--- src/rtl/branch_predictor.sv ---
// Dynamic branch predictor: direct-mapped BTB with per-entry saturating
// direction counters. Lookup for the IF stage is combinational; EX feeds
// back each resolved control instruction to train the table, raise the
// mispredict flag, supply the redirect PC and advance the statistics.
module branch_predictor #(
    parameter int ENTRIES   = 16,
    parameter int TAG_BITS  = 8,
    parameter int CTR_BITS  = 2,
    parameter int PRED_MODE = 1,
    parameter int CNT_W     = 32
) (
    input  logic             i_clk,
    input  logic             i_reset,
    input  logic [31:0]      i_pc_if,
    output logic             o_pred_taken,
    output logic [31:0]      o_pred_target,
    input  logic             i_upd_vld,
    input  logic [31:0]      i_upd_pc,
    input  logic             i_upd_taken,
    input  logic [31:0]      i_upd_target,
    input  logic             i_upd_pred_taken,
    input  logic [31:0]      i_upd_pred_target,
    input  logic             i_flush_tbl,
    output logic             o_mispred,
    output logic [31:0]      o_redirect_pc,
    output logic [CNT_W-1:0] o_br_cnt,
    output logic [CNT_W-1:0] o_mispred_cnt
);

    localparam int IDX_W  = $clog2(ENTRIES);
    localparam int TAG_LO = IDX_W + 2;
    localparam int TAG_HI = IDX_W + TAG_BITS + 1;
    localparam int WT_INT = 1 << (CTR_BITS - 1);
    localparam bit DYN    = (PRED_MODE != 0);

    // Weakly taken = MSB set, rest clear; weakly not-taken = MSB clear, rest set.
    localparam logic [CTR_BITS-1:0] CTR_WT  = CTR_BITS'(WT_INT);
    localparam logic [CTR_BITS-1:0] CTR_WNT = CTR_BITS'(WT_INT - 1);
    localparam logic [CTR_BITS-1:0] CTR_MAX = '1;
    localparam logic [CTR_BITS-1:0] CTR_MIN = '0;

    // Table storage
    logic                valid_reg  [ENTRIES];
    logic [TAG_BITS-1:0] tag_reg    [ENTRIES];
    logic [31:0]         target_reg [ENTRIES];
    logic [CTR_BITS-1:0] ctr_reg    [ENTRIES];

    logic [CNT_W-1:0]    br_cnt_reg;
    logic [CNT_W-1:0]    mispred_cnt_reg;

    // Fetch-side lookup fields
    logic [IDX_W-1:0]    idx_if;
    logic [TAG_BITS-1:0] tag_if;
    logic                hit_if;
    logic                pred_taken_raw;

    // Resolve-side fields
    logic [IDX_W-1:0]    idx_upd;
    logic [TAG_BITS-1:0] tag_upd;
    logic                hit_upd;
    logic                mispred_raw;

    assign idx_if  = i_pc_if[IDX_W+1:2];
    assign tag_if  = i_pc_if[TAG_HI:TAG_LO];
    assign idx_upd = i_upd_pc[IDX_W+1:2];
    assign tag_upd = i_upd_pc[TAG_HI:TAG_LO];

    // Lookup reads the pre-update table contents; writes land on the next edge.
    always_comb begin
        hit_if         = valid_reg[idx_if] && (tag_reg[idx_if] == tag_if);
        pred_taken_raw = DYN && hit_if && ctr_reg[idx_if][CTR_BITS-1];
        hit_upd        = valid_reg[idx_upd] && (tag_reg[idx_upd] == tag_upd);
    end

    // Outcome differs from what travelled down the pipe: wrong direction,
    // or taken with a wrong target (e.g. jalr to a new address).
    always_comb begin
        mispred_raw = i_upd_vld &&
                      ((i_upd_taken != i_upd_pred_taken) ||
                       (i_upd_taken && (i_upd_target != i_upd_pred_target)));
    end

    // Reset masks the flags combinationally so the flush logic sees a quiet pipe.
    assign o_pred_taken  = pred_taken_raw && !i_reset;
    assign o_pred_target = o_pred_taken ? target_reg[idx_if] : (i_pc_if + 32'd4);
    assign o_mispred     = mispred_raw && !i_reset;
    assign o_redirect_pc = i_upd_taken ? i_upd_target : (i_upd_pc + 32'd4);
    assign o_br_cnt      = br_cnt_reg;
    assign o_mispred_cnt = mispred_cnt_reg;

    // Table training: flush beats update; hits move the counter, taken misses allocate.
    always_ff @(posedge i_clk or posedge i_reset) begin
        if (i_reset) begin
            for (int i = 0; i < ENTRIES; i++) begin
                valid_reg[i]  <= 1'b0;
                tag_reg[i]    <= '0;
                target_reg[i] <= '0;
                ctr_reg[i]    <= CTR_WNT;
            end
        end else if (DYN && i_flush_tbl) begin
            for (int i = 0; i < ENTRIES; i++) begin
                valid_reg[i] <= 1'b0;
            end
        end else if (DYN && i_upd_vld) begin
            if (hit_upd) begin
                if (i_upd_taken) begin
                    if (ctr_reg[idx_upd] != CTR_MAX) begin
                        ctr_reg[idx_upd] <= ctr_reg[idx_upd] + 1'b1;
                    end
                    target_reg[idx_upd] <= i_upd_target;
                end else if (ctr_reg[idx_upd] != CTR_MIN) begin
                    ctr_reg[idx_upd] <= ctr_reg[idx_upd] - 1'b1;
                end
            end else if (i_upd_taken) begin
                valid_reg[idx_upd]  <= 1'b1;
                tag_reg[idx_upd]    <= tag_upd;
                target_reg[idx_upd] <= i_upd_target;
                ctr_reg[idx_upd]    <= CTR_WT;
            end
        end
    end

    // Statistics count every resolved instruction, independent of mode and flush.
    always_ff @(posedge i_clk or posedge i_reset) begin
        if (i_reset) begin
            br_cnt_reg      <= '0;
            mispred_cnt_reg <= '0;
        end else if (i_upd_vld) begin
            br_cnt_reg <= br_cnt_reg + 1'b1;
            if (mispred_raw) begin
                mispred_cnt_reg <= mispred_cnt_reg + 1'b1;
            end
        end
    end

endmodule
--- config.mk ---
export PLATFORM = asap7
export DESIGN_NAME = branch_predictor
export DESIGN_NICKNAME = d
export VERILOG_FILES = /design/src/rtl/branch_predictor.sv
export SDC_FILE = /design/constraint.sdc
export NUM_CORES = 2
export LEC_CHECK = 0
export ABC_AREA = 1
export BUFFER_PORTS_ARGS = -buffer_cell BUFx4_ASAP7_75t_R
export CAP_MARGIN = 20
export CORE_UTILIZATION = 55
export CORNER = TC
export CTS_BUF_LIST = BUFx2_ASAP7_75t_R
export CTS_CLUSTER_DIAMETER = 25
export DETAILED_ROUTE_END_ITERATION = 12
export GPL_TIMING_DRIVEN = 0
export PLACE_DENSITY = 0.85
export SKIP_LAST_GASP = 1
export SYNTH_ARGS = -nofsm -noshare
export SYNTH_HDL_FRONTEND = slang
export SYNTH_SLANG_ARGS = --single-unit
--- constraint.sdc ---
# times in ps, capacitances in fF
create_clock -name i_clk -period 8960 [get_ports i_clk]
set_clock_uncertainty 10 [all_clocks]
set_input_delay 2688 -clock i_clk [delete_from_list [all_inputs] [get_ports i_clk]]
set_output_delay 2688 -clock i_clk [all_outputs]
set_load 5 [all_outputs]
* After elaboration in Yosys (flattened, before gate mapping)
Index checks and enable logic that the tools add are counted.
** Cells by class
- $add $sub $neg :: 6
- Order comparisons :: 3
- Equal/unequal tests :: 7
- Mux-type cells :: 44
- Bitwise operators :: 8
- Reduce and logical (&&, ||, !) cells :: 20
** Operators by type and width (number)
- 512-bit bitwise mux :: 1
- 32-bit 2-to-1 mux :: 10
- 32-bit binary-select mux with 4-bit select :: 1
- 128-bit bitwise mux :: 1
- 32-bit demux with 4-bit select :: 1
- 32-bit by 1-bit adder with 32-bit output, second input constant :: 2
- 32-bit by 3-bit adder with 32-bit output, second input constant :: 2
- 8-bit binary-select mux with 4-bit select :: 2
- 32-bit bitwise mux :: 2
- 16-bit 2-to-1 mux :: 4
- 8-bit 2-to-1 mux :: 5
- 8-bit demux with 4-bit select :: 1
- 32-bit != test :: 1
- 16-bit OR :: 2
- 16-bit AND :: 1
- 2-bit binary-select mux with 4-bit select :: 2
- 8-bit equality test :: 2
- 16-bit inverter :: 1
- 5-bit greater-or-equal comparator, second input constant :: 2
- 2-bit 2-to-1 mux :: 5
- 4-bit inverter with 5-bit output :: 2
- 2-bit nonzero test :: 5
- 1-bit binary-select mux with 4-bit select :: 2
- 2-bit demux with 4-bit select :: 1
- 16 further kinds :: 30
** Storage, ports and cells
- Register bits after elaboration :: 752
- Bits of input ports :: 134
- Output and inout bits :: 130
- Logic and storage cells :: 154

* Depth between registers and ports, before layout
- Depth in word-level cells :: 10
- Gate-level depth with buffers :: 19

* Worst setup path before layout
OpenSTA, ideal clock, no wires.
- Kind :: input to output
- Start point :: input port i_upd_pc[4]
- End point :: output port o_redirect_pc[27]
- Arrival :: 3064.1 ps
- Slack :: 3197.9 ps
- Stages on the path :: 11
- Path buffers :: 2
- Cell sequence :: NAND2x1 BUFx2 NOR2x2 AND3x1 AND3x2 AND3x1 AND3x1 BUFx2 AND3x2 XNOR2x2 AOI21x1
** On the way
- Word-level cells in the longest chain between the ends :: 2
** RTL lines
- start: declaration :: RTL line 18 : input logic [31:0] i_upd_pc,
- 32-bit by 3-bit adder with 32-bit output :: RTL line 87 : assign o_redirect_pc = i_upd_taken ? i_upd_target : (i_upd_pc + 32'd4);
- 32-bit 2-to-1 mux :: RTL line 87
- end: declaration :: RTL line 25 : output logic [31:0] o_redirect_pc,
Every way passes these cells.

* Final worst setup path
Same ends and word-level chain as after synthesis.

==> metrics <==
post-route insts no fill=around 6,400; Distinct cells, synth=45; flip-flop count of the largest register after layout=about 510; Global Route Usage Sum=a little under a fifth; port bufs=251; syn avg cell area=0.1375 um2; 1st-iter DRT viols=1,556; gpl congestion=approximately 0.66; row cnt=128; Max Slew Vio Count=0; final worst path period need=5901 ps; Initial Util=a little under three fifths; H-Tree Depth=4; setup TNS=0 ps; max-cap violation count=0; sequential element share of the synthesized area=a little over two fifths; Ys Warns=1; fill count=approximately 6,000; Root Buffer=BUFx2; Mapped Area=663.3 um2; slew of the pin with the lowest slew margin=194.9 ps; first-pass GRT wire length=29,900 um; via count=53,430; wirelength, routed=21,440 um; fin crit share=65.86%; post-route worst setup slack=3059 ps; CP arrival=3203 ps; die width=36.73 um; RR Endpoint=tag_reg[7]; antenna diode instance count=0; Pleak=533.7 nW; total CTS buffers=between 100 and 150; drt pass-1 iters=6; I/O pins=264; Final nets=between 6,000 and 7,000; worst relative slew slack=between 30% and 40%; Synth Register Bits=around 750; Clock Pin Slew Worst Setup and Hold Paths=~25 ps; DP Worst Slack=around 3000 ps; drt wl/cell=3.355 um; Max Freq=0.1695 GHz; largest net degree at the start of global routing=61; M3 wire len=about 10,000 um; clk buf depth=3; die area=1349 um2; CP Capture Type=primary output; placed cell count=6,160; grt ovf=0; Detail Route Antenna Nets=0; endpoints failing setup=0; most frequent cells in the layout=DFFASRHQNx1, TIEHIx1, NOR2x1; min-delay src=o_br_cnt[29]; drt via density=8.362; Pwr Density=331.6 nW/um2; CP required=approximately 6300 ps; VDD IR max=0.1115 mV; CP max FO=10; PostCTS Resize Cnt=0; CTS sink count=752; # DRC=0; hold depth=1; core area=~1200 um2; WHS Endpoint=o_br_cnt[29]; Worst R2R Setup Slack=about 8500 ps; final hold vios=0; RSZ-0062 raised after global routing=no; M4 WL=4275 um; Worst setup SP type=primary input; M2 WL=5297 um; Async SR Flop Fraction=100.0%; ratio of cells with drive above 1 in the final layout=27.12%; Worst R2R Start=tag_reg[36]; Worst Hold Class=reg2reg; Post-CTS Setup Inserts=0; Die Y-Extent=36.73 um; clock latency on the worst-skew pair=~160 ps; cts-stage hold buffer count=0; ys flop type=DFFASRHQNx1; Crit Path Class=in2out; CTS tree=built; vias in the first global route=between 40,000 and 50,000; status=finished clean; number of cells on the worst reg-to-reg path=15; Mapped Cells=around 4,800; Synth-to-Final Area Change=13.65%; hpwl dp=around 16,000 um
-- worst max-delay path by stage --
stage / slack, ps / end / startpoint / cells past startpoint
finish: 3059 / o_redirect_pc[27] / i_upd_pc[4] / 13
floorplan: 3198 / o_redirect_pc[27] / i_upd_pc[4] / 11
global route: 3056 / o_redirect_pc[27] / i_upd_pc[4] / 13
detailed placement: 3074 / o_redirect_pc[27] / i_upd_pc[4] / 13
global placement: 2658 / ctr_reg[24] / i_reset / 2
CTS: 3073 / o_redirect_pc[27] / i_upd_pc[4] / 13
-- stage by stage --
stage	cell area (um2)	util (%)	hold WS, ps	power, W
2_1_floorplan	696.2	-	45.26	0.0001757
3_3_place_gp	731.1	61.02	47.38	0.0001913
3_5_place_dp	737.2	61.53	48.21	0.0001886
4_1_cts	753.8	62.92	47.31	0.0002470
5_1_grt	753.8	62.92	49.84	0.0002555
6_report	753.8	62.92	47.38	0.0002500
-- worst max-delay path: stages --
cell	delay, ps
BUFx4	27
NAND2x1	35
BUFx2	59
NOR2x2	41
AND3x1	47
AND3x2	46
AND3x1	54
AND3x1	36
BUFx2	31
AND3x2	42
XNOR2x2	38
AOI21x1	11
BUFx4	32
-- metal layers --
layer	GRT usage [%]	part of all wire, %	vias to the layer above
M1	-	-	17460
M3	37.84	48	6265
M2	37.09	25	28570
M7	0.2092	0.14	-
M6	0.1329	0.34	10
M4	9.283	20	1064
M5	7.823	6.8	61
-- where the power goes --
group	switching [W]	internal (W)	total [W]	leakage, nW
Combinational	0.0000413	0.0000336	0.0000753	383
Clock	0.0000394	0.0000226	0.0000620	15.8
Sequential	0.0000119	0.000101	0.000113	135
Total	0.0000926	0.000157	0.000250	534
-- logic make-up (layout without fill, tap and decap cells) --
kind of cell / after synthesis / in the layout / synth area share (%)
compound gates: 1485 / 1485 / 24.19
buf+inv: 863 / 1358 / 7.522
other cells: 1 / 752 / 0.006594
xor+xnor: 102 / 102 / 2.466
simple gates: 1620 / 1620 / 22.83
flops: 752 / 752 / 42.98
-- area by class of cell --
| type | instances | area [um2] | share of cell area, % |
|---|---|---|---|
| flip-flops and latches | 752 | 285.1 | 37.82 |
| inverters | 517 | 22.79 | 3.023 |
| repair buffers | 265 | 31.62 | 4.195 |
| well taps | 321 | 9.360 | 1.242 |
| clock inverters | 37 | 2.566 | 0.3404 |
| clock buffers | 193 | 14.07 | 1.866 |
| tie cells | 752 | 32.89 | 4.363 |
| plain buffers | 346 | 27.15 | 3.601 |
| multi-input cells | 3207 | 328.3 | 43.55 |
-- synth_stat cells, types with 17 or more instances --
| library cell | number | area, um2 |
|---|---|---|
| DFFASRHQNx1 | 752 | 285.1 |
| OAI21x1 | 173 | 20.18 |
| INVx1 | 511 | 22.35 |
| NOR2x1 | 641 | 56.07 |
| OAI22x1 | 39 | 5.686 |
| AND4x1 | 22 | 2.245 |
| BUFx3 | 35 | 3.062 |
| NOR2x2 | 19 | 2.770 |
| AO21x1 | 461 | 40.33 |
| AND2x2 | 66 | 5.774 |
| NAND3x1 | 85 | 13.63 |
| AND3x1 | 74 | 6.474 |
| OA21x2 | 429 | 43.78 |
| OA22x2 | 45 | 6.561 |
| OA211x2 | 118 | 13.76 |
| BUFx2 | 290 | 21.14 |
| OR3x1 | 84 | 7.348 |
| AOI21x1 | 83 | 9.681 |
| OR4x1 | 17 | 1.735 |
| XOR2x2 | 86 | 13.79 |
| AOI22x1 | 91 | 13.27 |
| NAND2x1 | 578 | 50.56 |
Power figures use the tool's default switching activity.
